===== config.mk =====
export PLATFORM = asap7
export DESIGN_NAME = subtractor32_flat
export DESIGN_NICKNAME = d
export VERILOG_FILES = /design/src/rtl/subtractor32_if.sv /design/src/rtl/subtractor32.sv /design/src/flat_wrapper.sv
export SDC_FILE = /design/constraint.sdc
export NUM_CORES = 1
export LEC_CHECK = 0
export BUFFER_PORTS_ARGS = -buffer_cell BUFx2_ASAP7_75t_R
export CELL_PAD_IN_SITES_DETAIL_PLACEMENT = 2
export CELL_PAD_IN_SITES_GLOBAL_PLACEMENT = 2
export CORE_MARGIN = 2
export CORE_UTILIZATION = 31
export CORNER = BC
export DETAILED_ROUTE_END_ITERATION = 10
export PLACE_DENSITY = 0.77
export REMOVE_ABC_BUFFERS = 1
export SYNTH_ARGS = -nofsm -noshare
export SYNTH_HDL_FRONTEND = slang
export SYNTH_SLANG_ARGS = --single-unit

===== constraint.sdc =====
# times in ps, capacitances in fF
create_clock -name clk -period 1130 [get_ports clk]
set_clock_uncertainty 15 [all_clocks]
set_input_delay 56.5 -clock clk [delete_from_list [all_inputs] [get_ports clk]]
set_output_delay 56.5 -clock clk [all_outputs]
set_load 2 [all_outputs]

===== src/rtl/subtractor32_if.sv =====
// Operand/result bundle for the subtractor32 subtract/compare datapath element.
// The master side drives the operands with their valid qualifier and observes the
// registered result and flags; the slave side is the subtractor itself.
interface subtractor32_if;
  logic        in_valid;
  logic [31:0] A;
  logic [31:0] B;
  logic        out_valid;
  logic [31:0] Result;
  logic        Cout;
  logic        Ovf;
  logic        Neg;
  logic        Zero;

  modport master (
    output in_valid, A, B,
    input  out_valid, Result, Cout, Ovf, Neg, Zero
  );

  modport slave (
    input  in_valid, A, B,
    output out_valid, Result, Cout, Ovf, Neg, Zero
  );
endinterface


===== src/rtl/subtractor32.sv =====
// subtractor32: registered 32-bit two's-complement subtractor, Result = A - B,
// formed as A + ~B + 1 with a ripple of CLA_BLOCK-wide carry-lookahead groups.
// Flags: Cout (1 = no borrow), Ovf (signed overflow), Neg, Zero.
// Optional macro SUBTRACTOR32_PIPE_EN: splits the adder into two stages (low half,
// then high half plus flags) for latency 2 at full throughput; results are identical.
// Result and flags hold their last value on idle cycles.
module subtractor32 #(
  parameter int CLA_BLOCK = 4
) (
  input  logic           clk,
  input  logic           rst_n,
  subtractor32_if.slave  bus
);

  localparam int HALF_W      = 16;
  localparam int GROUPS_HALF = HALF_W / CLA_BLOCK;

  if (CLA_BLOCK != 4 && CLA_BLOCK != 8) begin : g_bad_cla
    $error("subtractor32: CLA_BLOCK must be 4 or 8");
  end

  // One lookahead group: every internal carry is a flat sum of generate/propagate
  // products back to the group carry-in, so carries inside a group do not ripple.
  function automatic logic [CLA_BLOCK:0] cla_group(
    input logic [CLA_BLOCK-1:0] a,
    input logic [CLA_BLOCK-1:0] b,
    input logic                 cin
  );
    logic [CLA_BLOCK-1:0] g;
    logic [CLA_BLOCK-1:0] p;
    logic [CLA_BLOCK-1:0] s;
    logic [CLA_BLOCK:0]   c;
    logic                 term;
    g    = a & b;
    p    = a ^ b;
    c    = '0;
    c[0] = cin;
    for (int i = 0; i < CLA_BLOCK; i++) begin
      term = cin;
      for (int m = 0; m <= i; m++) term = term & p[m];
      c[i+1] = term;
      for (int k = 0; k <= i; k++) begin
        term = g[k];
        for (int m = k + 1; m <= i; m++) term = term & p[m];
        c[i+1] = c[i+1] | term;
      end
    end
    s = p ^ c[CLA_BLOCK-1:0];
    return {c[CLA_BLOCK], s};
  endfunction

  // 16-bit adder built from lookahead groups with the group carries rippling.
  function automatic logic [HALF_W:0] add_half(
    input logic [HALF_W-1:0] a,
    input logic [HALF_W-1:0] b,
    input logic              cin
  );
    logic [HALF_W-1:0]  s;
    logic               carry;
    logic [CLA_BLOCK:0] grp;
    s     = '0;
    carry = cin;
    for (int gi = 0; gi < GROUPS_HALF; gi++) begin
      grp = cla_group(a[gi*CLA_BLOCK +: CLA_BLOCK], b[gi*CLA_BLOCK +: CLA_BLOCK], carry);
      s[gi*CLA_BLOCK +: CLA_BLOCK] = grp[CLA_BLOCK-1:0];
      carry = grp[CLA_BLOCK];
    end
    return {carry, s};
  endfunction

  // Signed overflow of A - B: operand signs differ and the result sign left A's.
  function automatic logic ovf_f(
    input logic a_msb,
    input logic b_msb,
    input logic r_msb
  );
    return (a_msb != b_msb) && (r_msb != a_msb);
  endfunction

  logic        out_valid_d, out_valid_q;
  logic [31:0] result_d, result_q;
  logic        cout_d, cout_q;
  logic        ovf_d, ovf_q;
  logic        neg_d, neg_q;
  logic        zero_d, zero_q;

`ifdef SUBTRACTOR32_PIPE_EN
  logic              vld_p1_d, vld_p1_q;
  logic [HALF_W-1:0] lo_p1_d, lo_p1_q;
  logic              c16_p1_d, c16_p1_q;
  logic [HALF_W-1:0] a_hi_p1_d, a_hi_p1_q;
  logic [HALF_W-1:0] b_hi_p1_d, b_hi_p1_q;
  logic [HALF_W:0]   lo_sum;
  logic [HALF_W:0]   hi_sum;
  logic [31:0]       full_res;

  // Stage 1 next-state: low half of A + ~B + 1, carry into bit 16, upper operands.
  always_comb begin
    lo_sum    = add_half(bus.A[HALF_W-1:0], ~bus.B[HALF_W-1:0], 1'b1);
    vld_p1_d  = bus.in_valid;
    lo_p1_d   = lo_p1_q;
    c16_p1_d  = c16_p1_q;
    a_hi_p1_d = a_hi_p1_q;
    b_hi_p1_d = b_hi_p1_q;
    if (bus.in_valid) begin
      lo_p1_d   = lo_sum[HALF_W-1:0];
      c16_p1_d  = lo_sum[HALF_W];
      a_hi_p1_d = bus.A[31:HALF_W];
      b_hi_p1_d = bus.B[31:HALF_W];
    end
  end

  // ---- stage 1 / stage 2 boundary ----
  // Stage 1 register: reset discards any operation in flight.
  always_ff @(posedge clk or negedge rst_n) begin
    if (!rst_n) begin
      vld_p1_q  <= 1'b0;
      lo_p1_q   <= '0;
      c16_p1_q  <= 1'b0;
      a_hi_p1_q <= '0;
      b_hi_p1_q <= '0;
    end else begin
      vld_p1_q  <= vld_p1_d;
      lo_p1_q   <= lo_p1_d;
      c16_p1_q  <= c16_p1_d;
      a_hi_p1_q <= a_hi_p1_d;
      b_hi_p1_q <= b_hi_p1_d;
    end
  end

  // Stage 2 next-state: high half and all flags; hold outputs when stage 1 is empty.
  always_comb begin
    hi_sum      = add_half(a_hi_p1_q, ~b_hi_p1_q, c16_p1_q);
    full_res    = {hi_sum[HALF_W-1:0], lo_p1_q};
    out_valid_d = vld_p1_q;
    result_d    = result_q;
    cout_d      = cout_q;
    ovf_d       = ovf_q;
    neg_d       = neg_q;
    zero_d      = zero_q;
    if (vld_p1_q) begin
      result_d = full_res;
      cout_d   = hi_sum[HALF_W];
      ovf_d    = ovf_f(a_hi_p1_q[HALF_W-1], b_hi_p1_q[HALF_W-1], full_res[31]);
      neg_d    = full_res[31];
      zero_d   = (full_res == 32'h0);
    end
  end
`else
  logic [HALF_W:0] lo_sum;
  logic [HALF_W:0] hi_sum;
  logic [31:0]     full_res;

  // Single-stage next-state: full 32-bit subtract and flags; hold outputs when idle.
  always_comb begin
    lo_sum      = add_half(bus.A[HALF_W-1:0], ~bus.B[HALF_W-1:0], 1'b1);
    hi_sum      = add_half(bus.A[31:HALF_W], ~bus.B[31:HALF_W], lo_sum[HALF_W]);
    full_res    = {hi_sum[HALF_W-1:0], lo_sum[HALF_W-1:0]};
    out_valid_d = bus.in_valid;
    result_d    = result_q;
    cout_d      = cout_q;
    ovf_d       = ovf_q;
    neg_d       = neg_q;
    zero_d      = zero_q;
    if (bus.in_valid) begin
      result_d = full_res;
      cout_d   = hi_sum[HALF_W];
      ovf_d    = ovf_f(bus.A[31], bus.B[31], full_res[31]);
      neg_d    = full_res[31];
      zero_d   = (full_res == 32'h0);
    end
  end
`endif

  // ---- output register boundary ----
  // Output register: reset clears the valid and every result/flag bit.
  always_ff @(posedge clk or negedge rst_n) begin
    if (!rst_n) begin
      out_valid_q <= 1'b0;
      result_q    <= '0;
      cout_q      <= 1'b0;
      ovf_q       <= 1'b0;
      neg_q       <= 1'b0;
      zero_q      <= 1'b0;
    end else begin
      out_valid_q <= out_valid_d;
      result_q    <= result_d;
      cout_q      <= cout_d;
      ovf_q       <= ovf_d;
      neg_q       <= neg_d;
      zero_q      <= zero_d;
    end
  end

  assign bus.out_valid = out_valid_q;
  assign bus.Result    = result_q;
  assign bus.Cout      = cout_q;
  assign bus.Ovf       = ovf_q;
  assign bus.Neg       = neg_q;
  assign bus.Zero      = zero_q;

endmodule


===== src/flat_wrapper.sv =====
// flat-port wrapper written by rule: the top's interface ports become plain ports
module subtractor32_flat 
#(
  parameter int CLA_BLOCK = 4
)
  (clk, rst_n, bus_in_valid, bus_A, bus_B, bus_out_valid, bus_Result, bus_Cout, bus_Ovf, bus_Neg, bus_Zero);
  subtractor32_if bus_i ();
  input  logic clk;
  input  logic rst_n;
  input wire logic [$bits(bus_i.in_valid)-1:0] bus_in_valid;
  input wire logic [$bits(bus_i.A)-1:0] bus_A;
  input wire logic [$bits(bus_i.B)-1:0] bus_B;
  output wire logic [$bits(bus_i.out_valid)-1:0] bus_out_valid;
  output wire logic [$bits(bus_i.Result)-1:0] bus_Result;
  output wire logic [$bits(bus_i.Cout)-1:0] bus_Cout;
  output wire logic [$bits(bus_i.Ovf)-1:0] bus_Ovf;
  output wire logic [$bits(bus_i.Neg)-1:0] bus_Neg;
  output wire logic [$bits(bus_i.Zero)-1:0] bus_Zero;
  assign bus_i.in_valid = bus_in_valid;
  assign bus_i.A = bus_A;
  assign bus_i.B = bus_B;
  assign bus_out_valid = bus_i.out_valid;
  assign bus_Result = bus_i.Result;
  assign bus_Cout = bus_i.Cout;
  assign bus_Ovf = bus_i.Ovf;
  assign bus_Neg = bus_i.Neg;
  assign bus_Zero = bus_i.Zero;
  subtractor32 #(.CLA_BLOCK(CLA_BLOCK)) u_core (.clk(clk), .rst_n(rst_n), .bus(bus_i));
endmodule

==> flow_metrics.py, run 1 <==
metrics = {
    "run_status": {
        "status": "finished, final reports clean",
    },
    "layout": {
        "instances_no_fill": 497,
        "antennaDiodeCount": 0,
        "multi_input_area_um2": 18.6,
        "mostFrequentLayoutCell": "BUFx2",
        "area_growth_pct": 31.1,
        "fillers": 772,
        "layout_common_cells": "BUFx2, INVx1, DFFASRHQNx1, TIEHIx1, NAND2x1",
        "register_area_um2": 13.6,
        "stdcell_area_um2": 48.3,
        "nets": 510,
        "final_layout_size_suffix_gt1_share_pct": 43.2,
    },
    "setup_path": {
        "r2r-start": "u_core.bus.Ovf$_DFFE_PN0P_",
        "critPathLaunch": "bus_A[0]",
        "start_kind": "input pin",
        "max_stage_delay_ps": 45,
        "rr_endpoint": "u_core.bus.Ovf$_DFFE_PN0P_",
        "crit_arrival_ps": 994,
        "required_ps": 1142,
        "setup.worst_path.end_class": "flop",
        "path_buf_inv": 17,
        "crit_type": "in -> reg",
        "ff2ff_path_depth": 2,
        "regToRegSetupSlack_ps": 1022,
        "crit_fanout": 3,
        "cp_top_family": "adder cells",
        "slowest_stage": "FAx1",
        "crit_top_cell": "FAx1",
    },
    "synthesis": {
        "syn_area_per_cell_um2": 0.131,
        "synth_top_flop_cell": "DFFASRHQNx1",
        "ys_async_sr_fraction_pct": 100,
        "yosysSeqAreaShare_pct": 37.0,
        "synthCells": 282,
        "synth_cell_types": 24,
        "synth_seq_cells": 36,
        "yosys_warnings": 1,
        "syn_area_um2": 36.9,
    },
    "die": {
        "dieArea_um2": 222,
        "chipHeight_um": 14.9,
        "fp-row-count": 39,
        "coreArea_um2": 114,
        "io_pins": 104,
        "die-width_um": 14.9,
        "start_util_pct": 32.4,
    },
    "clocking": {
        "cts_buffers": 5,
        "path_clk_slew_ps": 16,
        "insertion_delay_ps": 41,
        "postCtsHoldBufs": 0,
        "cts-root-buf": "BUFx4",
        "clk_path_buf_depth": 2,
        "cts_max_level": 2,
        "post-cts-setup-buffers": 0,
        "cts_num_sinks": 36,
        "tritoncts": "done",
        "cts-resized-gates": 0,
    },
    "route": {
        "drtAntennaViolNets": 0,
        "drtIter0Drc": 37,
        "drt_wl_total_um": 1020,
        "wl_m2_um": 389,
        "wl_m4_um": 151,
        "vias": 2700,
        "drt-vias-per-instance": 5.43,
        "drt-pass1-iter-count": 4,
        "drc": 0,
        "routedWlPerCell_um": 2.06,
        "wl_m3_um": 419,
    },
    "timing": {
        "fmax_mhz": 1020,
        "finalHoldViolCount": 0,
        "grt_setup_unrepaired": "false",
        "fin_crit_sh_pct": 86.9,
        "setup_violations": 0,
        "relSlewSlack_pct": 30.6,
        "finalMaxSlewViolations": 0,
        "worst_pin_slew_ps": 222,
        "fin_crit_ps": 982,
        "whs_ps": 18.7,
        "tns_ps": 0,
    },
    "pwr": {
        "p_leak_nw": 25.5,
        "total_power_uw": 161,
        "power_density_nw_per_um2": 3340,
        "ir_drop_uv": 802,
    },
    "placed_design": {
        "numPortBuffers": 103,
        "hpwl_um": 894,
        "dp_cells": 489,
        "place_congestion": 0.586,
        "placed_area_um2": 47.5,
    },
    "min_path": {
        "hold_class": "in -> async",
    },
    "global_routing": {
        "grt-ovfl-total": 0,
        "grt_pass1_vias": 2962,
        "grt_max_degree": 62,
        "grt_first_pass_wirelength_um": 1620,
        "grt_usage_pct": 5.76,
    },
    "run": {
        "drv_cap": 0,
    },
}
## through the flow
| step | utilization (%) | worst slack, ps |
|---|---|---|
| after floorplan | - | 170 |
| after global placement | 41.8 | 101 |
| after detailed placement | 41.8 | 97.3 |
| after CTS | 42.5 | 138 |
| after global routing | 42.5 | 99.5 |
| final | 42.5 | 148 |
## Yosys cell counts (2+ instances only)
library cell	instances	area share (%)
INVx1	89	11
DFFASRHQNx1	36	37
NAND2x1	27	6.4
FAx1	25	14
OA21x2	25	6.9
MAJx2	12	4.3
AND2x2	11	2.6
XNOR2x2	10	4.4
AND4x1	9	2.5
BUFx2	8	1.6
AO21x1	7	1.7
XOR2x2	6	2.6
OA211x2	3	0.95
AND5x1	2	0.63
AOI21x1	2	0.63
OR4x1	2	0.55
## layout make-up
| type | instances | share of cell area (%) |
|---|---|---|
| inverter | 89 | 8.06 |
| sequential | 36 | 28.2 |
| tie | 36 | 3.26 |
| timing repair buffer | 103 | 15.5 |
| clock buffer | 8 | 1.72 |
| tap | 78 | 4.71 |
| multi-input combinational | 147 | 38.5 |
## sequential cells by signal, summed over array words and instances (netlist names)
name	flops
u_core.bus.out_valid	1
u_core.bus.Zero	1
u_core.bus.Ovf	1
u_core.bus.Result	32
u_core.bus.Cout	1
## kinds of logic after synthesis
group | Yosys count | synth area share, %
buffers and inverters | 98 | 12.4
and+or+nand+nor | 55 | 14.2
AOI/OAI and AO/OA | 39 | 11.2
adders and majority gates | 37 | 18.1
DFF | 36 | 37.0
xor gates and xnor gates | 16 | 6.96
other | 1 | 0.119
## how the worst max path moves through the flow
stage | endpoint | slack [ps] | cells past startpoint
4_1_cts | u_core.bus.Zero$_DFFE_PN0P_ | 138 | 53
5_1_grt | u_core.bus.Zero$_DFFE_PN0P_ | 100 | 53
2_1_floorplan | u_core.bus.Zero$_DFFE_PN0P_ | 170 | 52
6_report | u_core.bus.Zero$_DFFE_PN0P_ | 148 | 53
3_3_place_gp | u_core.bus.Zero$_DFFE_PN0P_ | 101 | 53
3_5_place_dp | u_core.bus.Zero$_DFFE_PN0P_ | 97 | 53
## where the power goes
group | internal (mW) | switching [mW]
clock network | 0.0168 | 0.0154
logic | 0.0359 | 0.0380
registers | 0.0527 | 0.00259
## worst register-to-register path: cells and delay by family (launching register included)
family	cells	stage delay [ps]
and+or+nand+nor	1	13
DFF	1	46
AOI/OAI and AO/OA	1	23
## per-layer routing
metal  track usage [%]  vias up  share of wire (%)
M7                   0        -                  0
M6                   0        0                  0
M5                2.22        0                6.2
M4                4.78       45                 15
M3                9.89      152                 41
M2                11.8     1482                 38
M1                   -     1021                  -
Note: power is estimated with default switching activity, not from simulation.
==> run 2, diff against run 1 <==
--- a/config.mk
+++ b/config.mk
@@ -8,7 +8,7 @@
 export BUFFER_PORTS_ARGS = -buffer_cell BUFx2_ASAP7_75t_R
 export CELL_PAD_IN_SITES_DETAIL_PLACEMENT = 2
 export CELL_PAD_IN_SITES_GLOBAL_PLACEMENT = 2
-export CORE_MARGIN = 2
+export CORE_MARGIN = 1.2
 export CORE_UTILIZATION = 31
 export CORNER = BC
 export DETAILED_ROUTE_END_ITERATION = 10
==> flow_metrics.py, run 2 (synthesized netlist as in run 1, its figures left out) <==
metrics = {
    "run_status": {
        "status": "finished, final reports clean",
    },
    "pwr": {
        "ir_drop_uv": 941,
        "switchingPower_uw": 56.1,
        "comb_power_share_pct": 45.8,
        "p_leak_nw": 25.5,
        "total_power_uw": 161,
        "intPower_uw": 105,
        "swShare_pct": 34.7,
        "pwr-share-clk_pct": 19.9,
        "power_frac_seq_pct": 34.3,
        "power_density_nw_per_um2": 3340,
    },
    "route": {
        "drt_wl_total_um": 946,
        "drtAntennaViolNets": 0,
        "drc": 0,
        "drtIter0Drc": 44,
        "wl_m3_um": 456,
        "vias": 2703,
        "routedWlPerCell_um": 1.90,
        "drt-pass1-iter-count": 2,
        "wl_m2_um": 354,
        "wl_m4_um": 90,
        "drt-vias-per-instance": 5.44,
    },
    "clocking": {
        "post-cts-setup-buffers": 0,
        "cts_buffers": 5,
        "cts-resized-gates": 0,
        "postCtsHoldBufs": 0,
        "path_clk_slew_ps": 15,
        "cts_num_sinks": 36,
        "insertion_delay_ps": 41,
        "clk_path_buf_depth": 2,
        "tritoncts": "done",
        "cts-root-buf": "BUFx4",
        "cts_max_level": 2,
    },
    "layout": {
        "antennaDiodeCount": 0,
        "layout_common_cells": "BUFx2, INVx1, DFFASRHQNx1, TIEHIx1, NAND2x1",
        "nets": 510,
        "area_growth_pct": 31.1,
        "largest_register_ffs": 32,
        "mostFrequentLayoutCell": "BUFx2",
        "final_layout_size_suffix_gt1_share_pct": 43.2,
    },
    "placed_design": {
        "place_congestion": 0.547,
        "hpwl_um": 820,
        "numPortBuffers": 103,
        "dp_slack_ps": 92.9,
    },
    "setup_path": {
        "start_kind": "input pin",
        "crit_type": "in -> reg",
        "max_stage_delay_ps": 46,
        "crit_fanout": 3,
        "rr_endpoint": "u_core.bus.Ovf$_DFFE_PN0P_",
        "crit_top_cell": "FAx1",
        "required_ps": 1142,
        "r2r-start": "u_core.bus.Ovf$_DFFE_PN0P_",
        "crit_arrival_ps": 1001,
        "setup.worst_path.end_class": "flop",
        "ff2ff_path_depth": 2,
        "slowest_stage": "FAx1",
        "regToRegSetupSlack_ps": 1022,
    },
    "global_routing": {
        "grt-ovfl-total": 0,
        "grt_usage_pct": 6.58,
        "grt_max_degree": 62,
        "grt_pass1_vias": 2985,
        "grt_first_pass_wirelength_um": 1500,
    },
    "timing": {
        "grt_setup_unrepaired": "false",
        "fin_crit_ps": 989,
        "finalMaxSlewViolations": 0,
        "finalHoldViolCount": 0,
        "worst_pin_slew_ps": 205,
        "setup_violations": 0,
        "tns_ps": 0,
        "relSlewSlack_pct": 36.1,
        "setup_slack_ps": 141,
        "fmax_mhz": 1010,
        "fin_crit_sh_pct": 87.5,
    },
    "die": {
        "chipHeight_um": 13.3,
        "start_util_pct": 32.2,
        "fp-row-count": 39,
        "die-width_um": 13.3,
        "io_pins": 104,
        "dieArea_um2": 177,
        "coreArea_um2": 114,
    },
    "run": {
        "drv_cap": 0,
    },
    "min_path": {
        "hold_class": "in -> async",
    },
}
==> run 2: cell counts in the layout (fill, tap and decap cells not counted) <==
No cell type changed its count.
==> run 2: critical path: cells and delay by family <==
kind,cells,cell delay [ps]
AO/OA/AOI/OAI,1,16
adder cells (fa/ha/maj),31,623
buffers and inverters,17,217
AND/OR/NAND/NOR,4,81
==> run 2: power by group through the flow <==
stage | sequential [mW] | clock (mW) | combinational (mW)
floorplan | 0.0561 | 0 | 0.0496
global placement | 0.0563 | 0 | 0.0743
detailed placement | 0.0565 | 0 | 0.0749
CTS | 0.0555 | 0.0329 | 0.0752
global route | 0.0557 | 0.0345 | 0.0784
finish | 0.0554 | 0.0322 | 0.0739
==> run 2: cell type report <==
type | instances | area [um^2]
Clock buffer | 8 | 0.831
Fill cell | 771 | 66.0
Inverter | 89 | 3.89
Multi-Input combinational cell | 147 | 18.6
Sequential cell | 36 | 13.6
Tap cell | 78 | 2.27
Tie cell | 36 | 1.57
Timing Repair Buffer | 103 | 7.51
==> run 2: routing by layer <==
| layer | part of all wire (%) | global-route usage, % |
|---|---|---|
| M2 | 37 | 13.0 |
| M4 | 9.5 | 3.59 |
| M7 | 0 | 0 |
| M5 | 4.8 | 2.12 |
| M6 | 0 | 0 |
| M3 | 48 | 13.5 |
==> run 2: metrics by stage <==
| stage | hold WS, ps | utilization (%) | cells | cell area, um^2 |
|---|---|---|---|---|
| after global placement | 32.9 | 41.5 | 489 | 47.5 |
| after detailed placement | 33.6 | 41.5 | 489 | 47.5 |
| after global routing | 18.1 | 42.3 | 497 | 48.3 |
| after floorplan | 24.6 | - | 308 | 37.7 |
| final | 15.1 | 42.3 | 497 | 48.3 |
| after CTS | 22.2 | 42.3 | 497 | 48.3 |
==> run 2: how the worst max path moves through the flow <==
stage / startpoint / to / slack [ps] / cells after the start
2_1_floorplan: bus_A[0] / u_core.bus.Zero$_DFFE_PN0P_ / 170 / 52
3_3_place_gp: bus_A[0] / u_core.bus.Zero$_DFFE_PN0P_ / 105 / 53
3_5_place_dp: bus_A[0] / u_core.bus.Zero$_DFFE_PN0P_ / 93 / 53
4_1_cts: bus_A[0] / u_core.bus.Zero$_DFFE_PN0P_ / 133 / 53
5_1_grt: bus_A[0] / u_core.bus.Zero$_DFFE_PN0P_ / 97 / 53
6_report: bus_A[0] / u_core.bus.Zero$_DFFE_PN0P_ / 141 / 53
==> run 3, diff against run 2 <==
==> constraint.sdc (replaced) <==
# times in ps, capacitances in fF
create_clock -name clk -period 1130 [get_ports clk]
set_clock_uncertainty 15 [all_clocks]
set_input_delay 226 -clock clk [delete_from_list [all_inputs] [get_ports clk]]
set_output_delay 226 -clock clk [all_outputs]
set_load 2 [all_outputs]
==> flow_metrics.py, run 3 (synthesized netlist as in run 1, its figures left out) <==
metrics = {
    "layout": {
        "nets": 526,
        "instances_no_fill": 513,
        "area_growth_pct": 35.8,
        "final_layout_size_suffix_gt1_share_pct": 45.5,
        "stdcell_area_um2": 50.1,
        "mostFrequentLayoutCell": "BUFx2",
        "antennaDiodeCount": 0,
        "layout_common_cells": "BUFx2, INVx1, DFFASRHQNx1, TIEHIx1, NAND2x1",
        "largest_register_ffs": 32,
    },
    "die": {
        "die-width_um": 13.3,
        "dieArea_um2": 177,
        "chipHeight_um": 13.3,
        "fp-row-count": 39,
        "io_pins": 104,
        "start_util_pct": 32.2,
        "coreArea_um2": 114,
    },
    "placed_design": {
        "hpwl_um": 811,
        "placed_area_um2": 48.8,
        "place_congestion": 0.550,
        "numPortBuffers": 103,
        "dp_cells": 504,
    },
    "setup_path": {
        "path_buf_inv": 18,
        "crit_type": "in -> reg",
        "start_kind": "input pin",
        "ff2ff_path_depth": 2,
        "cp_top_family": "adder cells",
        "required_ps": 1143,
        "slowest_stage": "AND5x1",
        "crit_arrival_ps": 1145,
        "crit_fanout": 2,
        "crit_top_cell": "FAx1",
        "setup.worst_path.end_class": "flop",
        "max_stage_delay_ps": 30,
        "crit_cells": 54,
    },
    "route": {
        "wl_m3_um": 454,
        "vias": 2757,
        "drc": 0,
        "wl_m2_um": 346,
        "drtAntennaViolNets": 0,
        "drt-vias-per-instance": 5.37,
        "wl_m4_um": 103,
        "drt_wl_total_um": 953,
        "routedWlPerCell_um": 1.86,
        "drtIter0Drc": 74,
        "drt-pass1-iter-count": 2,
    },
    "clocking": {
        "path_clk_slew_ps": 17,
        "cts-root-buf": "BUFx4",
        "postCtsHoldBufs": 0,
        "cts_num_sinks": 36,
        "tritoncts": "done",
        "cts_buffers": 5,
        "cts_max_level": 2,
        "insertion_delay_ps": 42,
        "clk_path_buf_depth": 2,
    },
    "pwr": {
        "total_power_uw": 169,
        "intPower_uw": 110,
        "pwr-share-clk_pct": 20.7,
        "comb_power_share_pct": 46.5,
        "swShare_pct": 34.5,
        "switchingPower_uw": 58.3,
        "p_leak_nw": 27.0,
        "power_density_nw_per_um2": 3370,
        "ir_drop_uv": 995,
        "power_frac_seq_pct": 32.7,
    },
    "run_status": {
        "violations": "setup timing",
        "status": "finished with violations",
    },
    "global_routing": {
        "grt_max_degree": 62,
        "grt_pass1_vias": 3015,
        "grt-ovfl-total": 0,
        "grt_usage_pct": 6.68,
        "grt_first_pass_wirelength_um": 1510,
    },
    "timing": {
        "setup_slack_ps": -1.97,
        "fin_crit_ps": 1132,
        "whs_ps": 33.5,
        "fmax_mhz": 883,
        "finalHoldViolCount": 0,
        "finalMaxSlewViolations": 0,
        "grt_setup_unrepaired": "true",
        "setup_violations": 1,
        "fin_crit_sh_pct": 100,
        "worst_pin_slew_ps": 215,
        "relSlewSlack_pct": 32.9,
    },
    "min_path": {
        "hold_class": "reg -> reg",
        "holdPathStages": 2,
    },
    "run": {
        "drv_cap": 0,
    },
}
==> run 3: what timing repair did <==
action | in CTS | in global routing
pin swaps | 0 | 4
setup endpoints to repair | 1 | 1
setup buffers | 0 | 1
endpoints found under the hold margin | 0 | 0
gates resized for setup | 7 | 0
==> run 3: worst paths after layout <==
check / startpoint / end / slack [ps]
min in group asynchronous: rst_n / u_core.bus.Result[0]$_DFFE_PN0P_ / 184
max in group asynchronous: rst_n / u_core.bus.Result[10]$_DFFE_PN0P_ / 882
hold / removal: u_core.bus.Result[1]$_DFFE_PN0P_ / u_core.bus.Result[1]$_DFFE_PN0P_ / 33
setup / recovery: bus_A[0] / u_core.bus.Zero$_DFFE_PN0P_ / -2
hold reg to reg: u_core.bus.Result[1]$_DFFE_PN0P_ / u_core.bus.Result[1]$_DFFE_PN0P_ / 33
setup reg to reg: u_core.bus.Ovf$_DFFE_PN0P_ / u_core.bus.Ovf$_DFFE_PN0P_ / 1022
==> run 3: layer usage <==
metal | GRT usage (%) | share of wire [%] | vias to the layer above
M4 | 3.82 | 11 | 47
M1 | - | - | 1053
M6 | 0 | 0 | 0
M3 | 13.4 | 48 | 162
M7 | 0 | 0 | -
M5 | 2.35 | 5.1 | 0
M2 | 13.2 | 36 | 1495
==> run 3: tightest hold or removal path: cells and delay by family (launching register included) <==
family | cells | cell delay, ps
DFF | 1 | 39
buffers and inverters | 1 | 7
AOI/OAI and AO/OA | 1 | 15
==> run 3: area by class of cell <==
cell class / instances / area [um^2]
clock buffers: 7 / 0.816
repair buffers: 119 / 9.10
flip-flops and latches: 36 / 13.6
inverters: 89 / 3.92
fillers: 778 / 64.2
tie cells: 36 / 1.57
multi-input cells: 147 / 18.6
clock inverters: 1 / 0.0729
well taps: 78 / 2.27
==> run 3: power groups by stage <==
stage                     Sequential, mW  Combinational (mW)  Clock, mW
after global placement            0.0563              0.0783          0
after CTS                         0.0553              0.0796     0.0359
final                             0.0552              0.0785     0.0349
after global routing              0.0556              0.0833     0.0374
after floorplan                   0.0561              0.0496          0
after detailed placement          0.0565              0.0788          0
==> run 3: per-stage QoR <==
stage | TNS (ps) | worst slack (ps) | utilization [%]
3_3_place_gp | -47.9 | -47.9 | 42.7
3_5_place_dp | -61.9 | -53.9 | 42.7
2_1_floorplan | 0 | 0.939 | -
4_1_cts | -5.15 | -5.15 | 43.7
5_1_grt | -42.0 | -42.0 | 43.8
6_report | -1.97 | -1.97 | 43.8
